--- src/rtl/alu_mul_sequencer.sv ---
// Shift-and-add 16x16->16 multiply sequencer that borrows the shared ALU adder,
// and the ALU operand mux that arbitrates between the core and the sequencer.
module alu_mul_sequencer #(
    parameter bit         EARLY_EXIT = 1'b1,
    parameter logic [2:0] OP_ADD     = 3'b000
) (
    input  logic        i_clk,
    input  logic        i_rstn,
    input  logic        i_start,
    input  logic [15:0] i_mcand,
    input  logic [15:0] i_mplier,
    output logic        o_busy,
    output logic        o_done,
    output logic [15:0] o_product,
    input  logic [15:0] i_coreSrc1,
    input  logic [15:0] i_coreSrc2,
    input  logic [2:0]  i_coreOpcode,
    input  logic        i_coreFlagBit,
    output logic        o_coreGrant,
    output logic [15:0] o_aluSrc1,
    output logic [15:0] o_aluSrc2,
    output logic [2:0]  o_aluOpcode,
    output logic        o_aluFlagBit,
    input  logic [15:0] i_aluResult
);

    typedef enum logic [1:0] {
        S_IDLE = 2'b00,
        S_RUN  = 2'b01,
        S_DONE = 2'b10
    } state_e;

    state_e      state_q, state_d;
    logic [15:0] acc_q, acc_d;
    logic [15:0] mc_q, mc_d;
    logic [15:0] mp_q, mp_d;
    logic [3:0]  cnt_q, cnt_d;
    logic [15:0] product_q, product_d;
    logic        last_s;
    logic [15:0] acc_next_s;

    // State and datapath registers
    always_ff @(posedge i_clk or negedge i_rstn) begin
        if (!i_rstn) begin
            state_q   <= S_IDLE;
            acc_q     <= 16'd0;
            mc_q      <= 16'd0;
            mp_q      <= 16'd0;
            cnt_q     <= 4'd0;
            product_q <= 16'd0;
        end else begin
            state_q   <= state_d;
            acc_q     <= acc_d;
            mc_q      <= mc_d;
            mp_q      <= mp_d;
            cnt_q     <= cnt_d;
            product_q <= product_d;
        end
    end

    // Next-state and datapath update
    always_comb begin
        state_d    = state_q;
        acc_d      = acc_q;
        mc_d       = mc_q;
        mp_d       = mp_q;
        cnt_d      = cnt_q;
        product_d  = product_q;
        // The product must include the add performed in the final RUN cycle.
        acc_next_s = mp_q[0] ? i_aluResult : acc_q;
        last_s     = (cnt_q == 4'd15) ||
                     ((EARLY_EXIT == 1'b1) && (mp_q[15:1] == 15'd0));
        case (state_q)
            S_IDLE, S_DONE: begin
                if (i_start) begin
                    state_d = S_RUN;
                    acc_d   = 16'd0;
                    mc_d    = i_mcand;
                    mp_d    = i_mplier;
                    cnt_d   = 4'd0;
                end else begin
                    state_d = S_IDLE;
                end
            end
            S_RUN: begin
                acc_d = acc_next_s;
                mc_d  = {mc_q[14:0], 1'b0};
                mp_d  = {1'b0, mp_q[15:1]};
                cnt_d = cnt_q + 4'd1;
                if (last_s) begin
                    state_d   = S_DONE;
                    product_d = acc_next_s;
                end else begin
                    state_d = S_RUN;
                end
            end
            default: begin
                state_d = S_IDLE;
            end
        endcase
    end

    assign o_busy      = (state_q == S_RUN);
    assign o_done      = (state_q == S_DONE);
    assign o_product   = product_q;
    assign o_coreGrant = ~o_busy;

    // ALU operand mux: sequencer owns the adder only while running
    always_comb begin
        o_aluSrc1    = i_coreSrc1;
        o_aluSrc2    = i_coreSrc2;
        o_aluOpcode  = i_coreOpcode;
        o_aluFlagBit = i_coreFlagBit;
        if (state_q == S_RUN) begin
            o_aluSrc1    = acc_q;
            o_aluSrc2    = mc_q;
            o_aluOpcode  = OP_ADD;
            o_aluFlagBit = 1'b0;
        end else begin
            o_aluSrc1    = i_coreSrc1;
            o_aluSrc2    = i_coreSrc2;
            o_aluOpcode  = i_coreOpcode;
            o_aluFlagBit = i_coreFlagBit;
        end
    end

endmodule

--- config.mk ---
export PLATFORM = asap7
export DESIGN_NAME = alu_mul_sequencer
export DESIGN_NICKNAME = d
export VERILOG_FILES = /design/src/rtl/alu_mul_sequencer.sv
export SDC_FILE = /design/constraint.sdc
export NUM_CORES = 1
export LEC_CHECK = 0
export BUFFER_PORTS_ARGS = -buffer_cell BUFx2_ASAP7_75t_R
export CAP_MARGIN = 20
export CORE_AREA = 1 1 13.2 13.4
export CORNER = WC
export CTS_CLUSTER_SIZE = 20
export DETAILED_ROUTE_END_ITERATION = 8
export DIE_AREA = 0 0 14.2 14.4
export PLACE_DENSITY_LB_ADDON = 0.12
export SYNTH_ARGS = -nofsm -noshare
export SYNTH_HDL_FRONTEND = slang
export SYNTH_SLANG_ARGS = --single-unit
--- constraint.sdc ---
# times in ps, capacitances in fF
create_clock -name i_clk -period 740 [get_ports i_clk]
set_input_delay 74 -clock i_clk [delete_from_list [all_inputs] [get_ports i_clk]]
set_output_delay 74 -clock i_clk [all_outputs]
set_load 2 [all_outputs]
# --- Word level (Yosys, flattened, before mapping) ---
# Cells that the tools add are included.
word_totals:
  regBits: 70
  input_bits: 87
  wordCells: 35
classes:
  addsub: 1
  n_eq_ne: 4
  muxes: 16
  bitwise: 1
  n_reduce_logical: 7
ops:
  columns: ["op", "n"]
  rows:
  - ["$mux W16", 6]
  - ["$pmux W16 S2", 3]
  - ["$logic_not A15 Y1", 1]
  - ["$pmux W4 S2", 1]
  - ["$add A4 B1 Y4 const B", 1]
  - ["$eq A4 B4 Y1 const B", 1]
  - ["$mux W4", 1]
  - ["$pmux W2 S2", 1]
  - ["$reduce_and A2 Y1", 2]
  - ["$mux W3", 1]
  - ["$eq A2 B1 Y1 const B", 1]
  - ["$eq A2 B2 Y1 const B", 1]
  - ["$logic_not A2 Y1", 1]
  - ["$mux W1", 2]
  - ["$mux W2", 1]
  - ["$ne A2 B2 Y1 const B", 1]
  - ["$reduce_bool A2 Y1", 1]
  - ["$reduce_or A2 Y1", 1]
  - ["$logic_or A1 B1 Y1", 1]
  - ["$not A1 Y1", 1]

# --- Depth between registers and ports, before layout ---
# Gate-level depths: netlist (run 1).
logic_depth:
  word_depth: 4
  mapped_depth: 8
  ltp_nobuf: 5

# --- Least setup slack after synthesis (run 1) ---
# Ideal clock, no wire load.
synth_path:
  path_kind: "register -> output"
  start: "reg state_q[0]"
  end: "out o_aluSrc1[10]"
  t_arrival_ps: 322.3
  setup_slack_ps: 343.7
  stages_incl_launch_ff: 7
  n_path_buf: 3
  path_cell_list: "DFFASRHQNx1 -> BUFx4f -> INVx4 -> BUFx2 -> BUFx2 -> AND3x1 -> AO21x1"
synth_via:
  elab_chain_cells: 2
synth_lines:
  columns: ["item", "line", "source"]
  rows:
  - ["start, declared", "33", "state_e state_q, state_d;"]
  - ["start signal, assigned", "52", "state_q <= state_d;"]
  - ["$eq A2 B1 Y1", "114", "if (state_q == S_RUN) begin"]
  - ["$mux W16", "114", null]
  - ["end, declared", "20", "output logic [15:0] o_aluSrc1,"]
# Every way passes these cells.

# --- Worst setup path in the final report (run 1) ---
layout_path:
  start: "reg state_q[0]"
  end: "out o_aluSrc1[1]"
# The elaborated chain is that of the path after synthesis.

==> results of run 1 <==
worst reg2reg max path, stage by stage, from the launching register on:
cell and delay [ps]:
DFFASRHQNx1 114, BUFx2 74, AND2x4 63, AOI21x1 61
BUFx2 103, OR2x2 64, AO21x1 27
flip-flops by register name, indices dropped and copies added (netlist names):
signal     flops
acc_q         16
cnt_q          4
mp_q          16
state_q        2
o_product     16
mc_q          16
where the power goes:
part	internal [mW]	total, mW	switching [mW]
Clock	0.0274	0.0599	0.0326
Sequential	0.140	0.167	0.0264
Combinational	0.160	0.317	0.157
Total	0.328	0.544	0.216
stage by stage:
step,hold slack (ps),cells,instance area (µm²),util [%]
2_1_floorplan,45.8,539,66.6,-
3_3_place_gp,105,717,75.1,50.9
3_5_place_dp,107,717,75.1,50.9
4_1_cts,9.62,733,76.8,52.0
5_1_grt,2.62,733,76.8,52.0
6_report,11.6,733,76.8,52.0
synth_stat cells, drive strengths merged:
library cell / instances / share of area (%)
AOI211: 16 / 4.4
TIEHI: 1 / 0.069
AND4: 4 / 0.66
AO21: 38 / 5.2
INV: 69 / 4.8
OA211: 16 / 2.9
AO221: 30 / 6.9
AO32: 19 / 3.5
OR2: 3 / 0.41
OR3: 1 / 0.14
AND5: 1 / 0.46
DFFASRHQN: 70 / 42
BUF: 60 / 7.8
AND2: 37 / 5.2
AOI21: 2 / 0.37
OAI21: 1 / 0.18
AO22: 16 / 3.3
OA21: 1 / 0.16
NAND2: 2 / 0.37
NOR2: 18 / 2.5
AND3: 65 / 8.9
cell type report:
| class | count | area [µm²] |
|---|---|---|
| fillers | 828 | 70.8 |
| clock buffers | 11 | 1.30 |
| well taps | 90 | 2.62 |
| tie cells | 70 | 3.06 |
| repair buffers | 148 | 10.8 |
| flip-flops and latches | 70 | 26.5 |
| clock inverters | 5 | 0.379 |
| multi-input cells | 270 | 29.0 |
| inverters | 69 | 3.08 |
per-layer routing:
metal | up-vias | GRT usage [%] | share of wire, %
M7 | - | 0 | 0
M5 | 0 | 4.21 | 6.2
M1 | 1911 | - | -
M2 | 2783 | 20.3 | 37
M3 | 310 | 17.7 | 47
M6 | 0 | 0 | 0
M4 | 100 | 3.26 | 9.2
logic make-up (layout without fill, tap and decap cells):
logic type | count (synthesis) | in the layout | share of synthesized area, %
AO/OA/AOI/OAI | 139 | 139 | 26.9
AND/OR/NAND/NOR | 131 | 131 | 18.6
other | 1 | 70 | 0.0687
buffers and inverters | 129 | 233 | 12.6
flip-flops | 70 | 70 | 41.7
worst max-delay path by stage:
stage | start | to | slack (ps) | cells past startpoint
after floorplan | state_q[0]$_DFF_PN0_ | o_aluSrc1[10] | 344 | 6
after global placement | state_q[0]$_DFF_PN0_ | cnt_q[1]$_DFFE_PN0P_ | 219 | 6
after detailed placement | state_q[0]$_DFF_PN0_ | cnt_q[1]$_DFFE_PN0P_ | 212 | 6
after CTS | state_q[0]$_DFF_PN0_ | o_aluOpcode[2] | 139 | 5
after global routing | state_q[0]$_DFF_PN0_ | o_aluFlagBit | 96 | 5
final | state_q[0]$_DFF_PN0_ | o_aluSrc1[1] | 124 | 5
cell usage in the layout (no fill, tap or decap), types with 2 or more instances in the layout:
cell,n
BUFx3,3
AO32x1,19
OA211x2,16
BUFx4,9
AOI211x1,16
AO221x1,30
OR2x2,3
AND3x1,65
AO21x1,37
AOI21x1,2
INVx1,67
BUFx2,145
NOR2x1,18
INVx3,4
DFFASRHQNx1,70
AND4x1,3
AO22x1,16
TIEHIx1,70
AND2x2,36
INVx4,2
==> flow_summary.ini, run 1 <==
[routing]
vias = 5104
route.layer.m2.wl_um = 565
wl_per_cell_um = 2.07
avgViaCountPerCell = 6.96
postRouteWirelength_mm = 1.52
dr.pass1.iters = 4
route.m4.wl_um = 139
ant_nets = 0
wl_m3_um = 715
drcViolationCount = 0
drt-initial-drc-count = 173

[clock_tree]
cts.sinks = 70
tritoncts = done
cts_buffer_depth = 2
postCtsSetupRepairBufs = 0
ctsHoldBuffers = 0
cts.clk_slew.worst_paths_ps = 36
clk_latency_ps = 93
htreeDepth = 3
numCtsBuffers = 9
cts_resized = 0
clockRootBuffer = BUFx4

[sta]
hold_viol = 0
grt_setup_unrepaired = false
timing.final.crit_share_pct = 83.2
fmax_ghz = 1.62
post-route-min-period_ps = 616
skew_ps = 6.67
fin_tns_setup_ps = 0
slew_violations = 0
slew_headroom_pct = 29.9
worst_slack_ps = 124
worstMarginPinSlew_ps = 224
setup_viol = 0

[critical_path]
r2r-end = cnt_q[1]$_DFFE_PN0P_
cp-start-kind = flop
regToRegStartpoint = state_q[0]$_DFF_PN0_
path_class = flop to output port
crit_path_max_incr_delay_ps = 107
slowest_stage = DFFASRHQNx1
arrival_ps = 542
critPathMaxFanout = 55
crit_family = buffers and inverters
cp_cell_sequence = INVx4, NAND2x1, BUFx3, AO21x1, BUFx2
critPathBufInv = 3
r2r_slack_ps = 207
rr_worst_depth = 6
crit_required_ps = 666
setup.worst_path.end_class = output port

[placement]
io_buffers = 141
dp_slack_ps = 212
hpwl_mm = 1.09
place_congestion = 0.538

[synth]
synth.distinct_cells = 29
syn_inst = 470
syn-cell-area_um2 = 63.6
syn_avg_cell_area_um2 = 0.135
yosys_register_bits = 70
synth-seq-area-share_pct = 41.7
ys_warn_count = 1

[die]
die_w_um = 14.2
coreArea_um2 = 148
initial_utilization_pct = 43.1
io_pins = 142
die-area_um2 = 204
die_h_um = 14.4
rows = 45

[global_route]
grt-ovfl-total = 0
grt_usage_pct = 9.24
grt_pass1_vias = 4908
grt_pass1_wl_mm = 2.40
grt_max_degree = 56

[layout]
diodes = 0
drive_gt1_share_pct = 35.3
nets = 725
syn_to_final_growth_pct = 20.7

[power_and_ir_drop]
leakage_nw = 723
p_per_area_nw_per_um2 = 7080
fin_total_pwr_mw = 0.544
vdd_drop_max_mv = 1.43

[job]
max-cap-violations = 0

[hold_path]
hp-class = primary input to async pin

[outcome]
status = completed
Power figures use the tool's default switching activity.
==> run 2: changes to the inputs <==
==> constraint.sdc (replaced) <==
# times in ps, capacitances in fF
create_clock -name i_clk -period 550 [get_ports i_clk]
set_input_delay 55 -clock i_clk [delete_from_list [all_inputs] [get_ports i_clk]]
set_output_delay 55 -clock i_clk [all_outputs]
set_load 2 [all_outputs]
==> flow_summary.ini, run 2 (synthesis gave the netlist of run 1 again) <==
[power_and_ir_drop]
vdd_drop_max_mv = 2.16
p_per_area_nw_per_um2 = 9260
leakage_nw = 762

[clock_tree]
cts_buffer_depth = 2
numCtsBuffers = 9
cts.clk_slew.worst_paths_ps = 36
tritoncts = done
cts.sinks = 70
clk_latency_ps = 94
htreeDepth = 3
clockRootBuffer = BUFx4

[sta]
fmax_ghz = 1.91
skew_ps = 7.16
worstMarginPinSlew_ps = 225
post-route-min-period_ps = 524
fin_tns_setup_ps = 0
setup_viol = 0
timing.final.crit_share_pct = 95.3
grt_setup_unrepaired = false
hold_viol = 0
slew_headroom_pct = 29.8
slew_violations = 0

[critical_path]
critPathBufInv = 3
crit_path_max_incr_delay_ps = 122
cp_cell_sequence = INVx4, NAND2x1, BUFx4, AO21x1, BUFx2
setup.worst_path.end_class = output port
slowest_stage = DFFASRHQNx1
arrival_ps = 469
crit_family = buffers and inverters
cp-start-kind = flop
crit_required_ps = 495
path_class = flop to output port
critPathMaxFanout = 40

[die]
coreArea_um2 = 148
die_w_um = 14.2
io_pins = 142
die_h_um = 14.4
initial_utilization_pct = 43.1
die-area_um2 = 204
rows = 45

[placement]
place_area_um2 = 75.4
io_buffers = 141
place_congestion = 0.534
hpwl_mm = 1.11

[layout]
diodes = 0
layout_commonest_cell = BUFx2
final_cell_mix = BUFx2, DFFASRHQNx1, TIEHIx1
design_area_um2 = 79.6
nets = 762
drive_gt1_share_pct = 38.8
syn_to_final_growth_pct = 25.1

[global_route]
grt_pass1_wl_mm = 2.42
grt-ovfl-total = 0
grt_max_degree = 45
grt_pass1_vias = 5002
grt_usage_pct = 9.32

[hold_path]
hp-class = primary input to flop

[routing]
ant_nets = 0
postRouteWirelength_mm = 1.54
avgViaCountPerCell = 6.89
drt-initial-drc-count = 149
vias = 5303
drcViolationCount = 0
route.m4.wl_um = 163
dr.pass1.iters = 4
wl_m3_um = 731
route.layer.m2.wl_um = 549
wl_per_cell_um = 2.00

[outcome]
status = completed

[job]
max-cap-violations = 0
run 2: cell types whose count changed in the layout (fill, tap and decap cells not counted):
cell | previous run | this run
BUFx10 | 1 | 0
INVx4 | 2 | 3
BUFx4 | 9 | 10
BUFx6f | 0 | 1
BUFx2 | 145 | 179
INVx3 | 4 | 3
BUFx3 | 3 | 4
BUFx8 | 1 | 2
run 2: repair_timing:
| action | CTS | global route |
|---|---|---|
| endpoints found under the setup margin | 26 | 12 |
| hold endpoints to repair | 58 | 0 |
| setup buffers | 0 | 0 |
| hold buffers | 34 | 0 |
| resized for setup | 1 | 5 |
run 2: layer usage:
metal  vias to the layer above  GRT usage (%)  share of wire (%)
M3                         366           18.0                 47
M4                         103           2.69                 11
M1                        1985              -                  -
M7                           -              0                  0
M5                           0           4.59                6.4
M6                           0              0                  0
M2                        2849           20.6                 36
run 2: stage by stage:
step | instances | total power, mW | worst slack (ps) | util [%] | hold WS (ps)
2_1_floorplan | 539 | 0.591 | 173 | - | 26.8
3_3_place_gp | 720 | 0.652 | 107 | 51.1 | 96.3
3_5_place_dp | 720 | 0.657 | 97.0 | 51.1 | 96.8
4_1_cts | 770 | 0.739 | 6.45 | 53.9 | 7.91
5_1_grt | 770 | 0.769 | 3.38 | 53.9 | 3.49
6_report | 770 | 0.737 | 25.8 | 53.9 | 10.6
run 2: tightest hold or removal path, stage by stage:
cell and delay, ps:
BUFx2 23, AND3x1 21, AO221x1 31
run 2: layout make-up:
cell class / count / area [µm²]
well taps: 90 / 2.62
multi-input cells: 270 / 29.0
fillers: 861 / 68.0
inverters: 69 / 3.08
clock buffers: 11 / 1.27
repair buffers: 185 / 13.6
tie cells: 70 / 3.06
flip-flops and latches: 70 / 26.5
clock inverters: 5 / 0.394
run 2: final timing paths:
path | depth (start not counted) | end | from | slack, ps
setup reg to reg | 5 | acc_q[11]$_DFFE_PN0P_ | state_q[0]$_DFF_PN0_ | 99
max in group asynchronous | 3 | mp_q[4]$_DFFE_PN0P_ | i_rstn | 367
min in group asynchronous | 2 | acc_q[7]$_DFFE_PN0P_ | i_rstn | 15
hold / removal | 3 | mp_q[14]$_DFFE_PN0P_ | i_mplier[14] | 11
setup / recovery | 5 | o_aluSrc2[1] | state_q[0]$_DFF_PN0_ | 26
hold reg to reg | 2 | mc_q[0]$_DFFE_PN0P_ | mc_q[0]$_DFFE_PN0P_ | 101
run 2: report_power, final:
group	internal, mW	switching (mW)
registers	0.189	0.0314
logic	0.219	0.217
clock network	0.0358	0.0442
total	0.444	0.293
==> run 3: changes to the inputs <==
--- a/config.mk
+++ b/config.mk
@@ -7,11 +7,12 @@
 export LEC_CHECK = 0
 export BUFFER_PORTS_ARGS = -buffer_cell BUFx2_ASAP7_75t_R
 export CAP_MARGIN = 20
-export CORE_AREA = 1 1 13.2 13.4
+export CORE_AREA = 1 1 12.4 12.6
 export CORNER = WC
+export CTS_BUF_LIST = BUFx8_ASAP7_75t_R
 export CTS_CLUSTER_SIZE = 20
 export DETAILED_ROUTE_END_ITERATION = 8
-export DIE_AREA = 0 0 14.2 14.4
+export DIE_AREA = 0 0 13.4 13.6
 export PLACE_DENSITY_LB_ADDON = 0.12
 export SYNTH_ARGS = -nofsm -noshare
 export SYNTH_HDL_FRONTEND = slang
==> flow_summary.ini, run 3 (synthesis gave the netlist of run 1 again) <==
[sta]
hold_viol = 0
fmax_ghz = 1.90
worstMarginPinSlew_ps = 218
post-route-min-period_ps = 527
timing.final.crit_share_pct = 95.8
skew_ps = 4.67
setup_viol = 0
grt_setup_unrepaired = false
slew_headroom_pct = 32.0
slew_violations = 0
hold-worst-slack_ps = 11.9
fin_tns_setup_ps = 0

[critical_path]
cp_cell_sequence = INVx4, NAND2x1, BUFx3, AND2x2, BUFx2
rr_worst_depth = 5
r2r-end = mc_q[13]$_DFFE_PN0P_
critPathMaxFanout = 55
path_class = flop to output port
slowest_stage = DFFASRHQNx1
cp-start-kind = flop
arrival_ps = 472
crit_path_max_incr_delay_ps = 109
regToRegStartpoint = state_q[0]$_DFF_PN0_
r2r_slack_ps = 75
setup.worst_path.end_class = output port
crit_required_ps = 495

[power_and_ir_drop]
vdd_drop_max_mv = 3.17
p_switching_mw = 0.291
p_comb_share_pct = 57.9
p_per_area_nw_per_um2 = 9680
leakage_nw = 740
seqPwrFrac_pct = 29.5
power_frac_clock_pct = 12.5
internal_power_mw = 0.457
p_sw_share_pct = 38.9

[routing]
vias = 5214
postRouteWirelength_mm = 1.50
wl_per_cell_um = 2.05
avgViaCountPerCell = 7.13
drcViolationCount = 0
dr.pass1.iters = 4
ant_nets = 0
drt-initial-drc-count = 158

[job]
max-cap-violations = 0

[die]
initial_utilization_pct = 49.5
rows = 42
die_w_um = 13.4
coreArea_um2 = 129
io_pins = 142
die-area_um2 = 182
die_h_um = 13.6

[clock_tree]
cts.clk_slew.worst_paths_ps = 23
clk_latency_ps = 77
clockRootBuffer = BUFx8
ctsHoldBuffers = 0
htreeDepth = 3
cts_buffer_depth = 2
cts.sinks = 70
tritoncts = done
numCtsBuffers = 9
postCtsSetupRepairBufs = 0

[layout]
final_cell_mix = BUFx2, DFFASRHQNx1, TIEHIx1
fillers = 741
design_area_um2 = 77.4
syn_to_final_growth_pct = 21.7
nets = 729
layout_commonest_cell = BUFx2
drive_gt1_share_pct = 35.4
diodes = 0

[outcome]
status = completed

[hold_path]
hp-class = primary input to async pin

[global_route]
grt_max_degree = 56
grt_pass1_vias = 5047
grt_pass1_wl_mm = 2.34
grt-ovfl-total = 0
grt_usage_pct = 10.2

[placement]
io_buffers = 141
place_congestion = 0.539
hpwl_mm = 1.08
place_area_um2 = 75.3
run 3: timing repair:
| item | CTS | global route |
|---|---|---|
| endpoints found under the setup margin | 0 | 21 |
| endpoints found under the hold margin | 0 | 0 |
| gates resized for setup | 0 | 1 |
run 3: worst max path at each step:
| stage | end | slack (ps) | cells past startpoint | start |
|---|---|---|---|---|
| 6_report | o_aluFlagBit | 23 | 5 | state_q[0]$_DFF_PN0_ |
| 2_1_floorplan | o_aluSrc1[10] | 173 | 6 | state_q[0]$_DFF_PN0_ |
| 3_5_place_dp | mp_q[3]$_DFFE_PN0P_ | 84 | 5 | state_q[0]$_DFF_PN0_ |
| 3_3_place_gp | mc_q[8]$_DFFE_PN0P_ | 95 | 5 | state_q[0]$_DFF_PN0_ |
| 5_1_grt | o_aluFlagBit | 1 | 5 | state_q[0]$_DFF_PN0_ |
| 4_1_cts | o_aluSrc2[2] | 11 | 5 | state_q[0]$_DFF_PN0_ |
run 3: worst max-delay path: cells and delay by family (launching register included):
| family | cells | cell delay, ps |
|---|---|---|
| and+or+nand+nor | 2 | 95 |
| buffers and inverters | 3 | 180 |
| DFF | 1 | 109 |
run 3: power groups by stage:
stage	clock, mW	combinational (mW)	sequential [mW]
5_1_grt	0.0993	0.457	0.225
3_5_place_dp	0	0.434	0.223
2_1_floorplan	0	0.374	0.217
6_report	0.0940	0.434	0.221
4_1_cts	0.0946	0.435	0.221
3_3_place_gp	0	0.428	0.222
run 3: routing by layer:
layer	routed length (µm)	track usage (%)
M6	0	0
M3	710	19.6
M4	152	3.56
M7	0	0
M2	527	22.1
M5	111	4.97
run 3: metrics by stage:
stage	instances	setup WS, ps	power (mW)	utilization, %
3_3_place_gp	715	95.0	0.650	58.6
3_5_place_dp	715	83.9	0.658	58.6
4_1_cts	731	11.4	0.751	60.2
5_1_grt	731	1.11	0.781	60.2
2_1_floorplan	539	173	0.591	-
6_report	731	23.3	0.749	60.2
run 3: area by class of cell:
| cell class | instances | area [µm²] | share of cell area, % |
|---|---|---|---|
| multi-input cells | 270 | 29.0 | 37.5 |
| flip-flops and latches | 70 | 26.5 | 34.3 |
| repair buffers | 152 | 11.2 | 14.5 |
| inverters | 69 | 3.08 | 3.97 |
| tie cells | 70 | 3.06 | 3.95 |
| well taps | 84 | 2.45 | 3.16 |
| clock buffers | 10 | 1.75 | 2.26 |
| clock inverters | 6 | 0.350 | 0.452 |
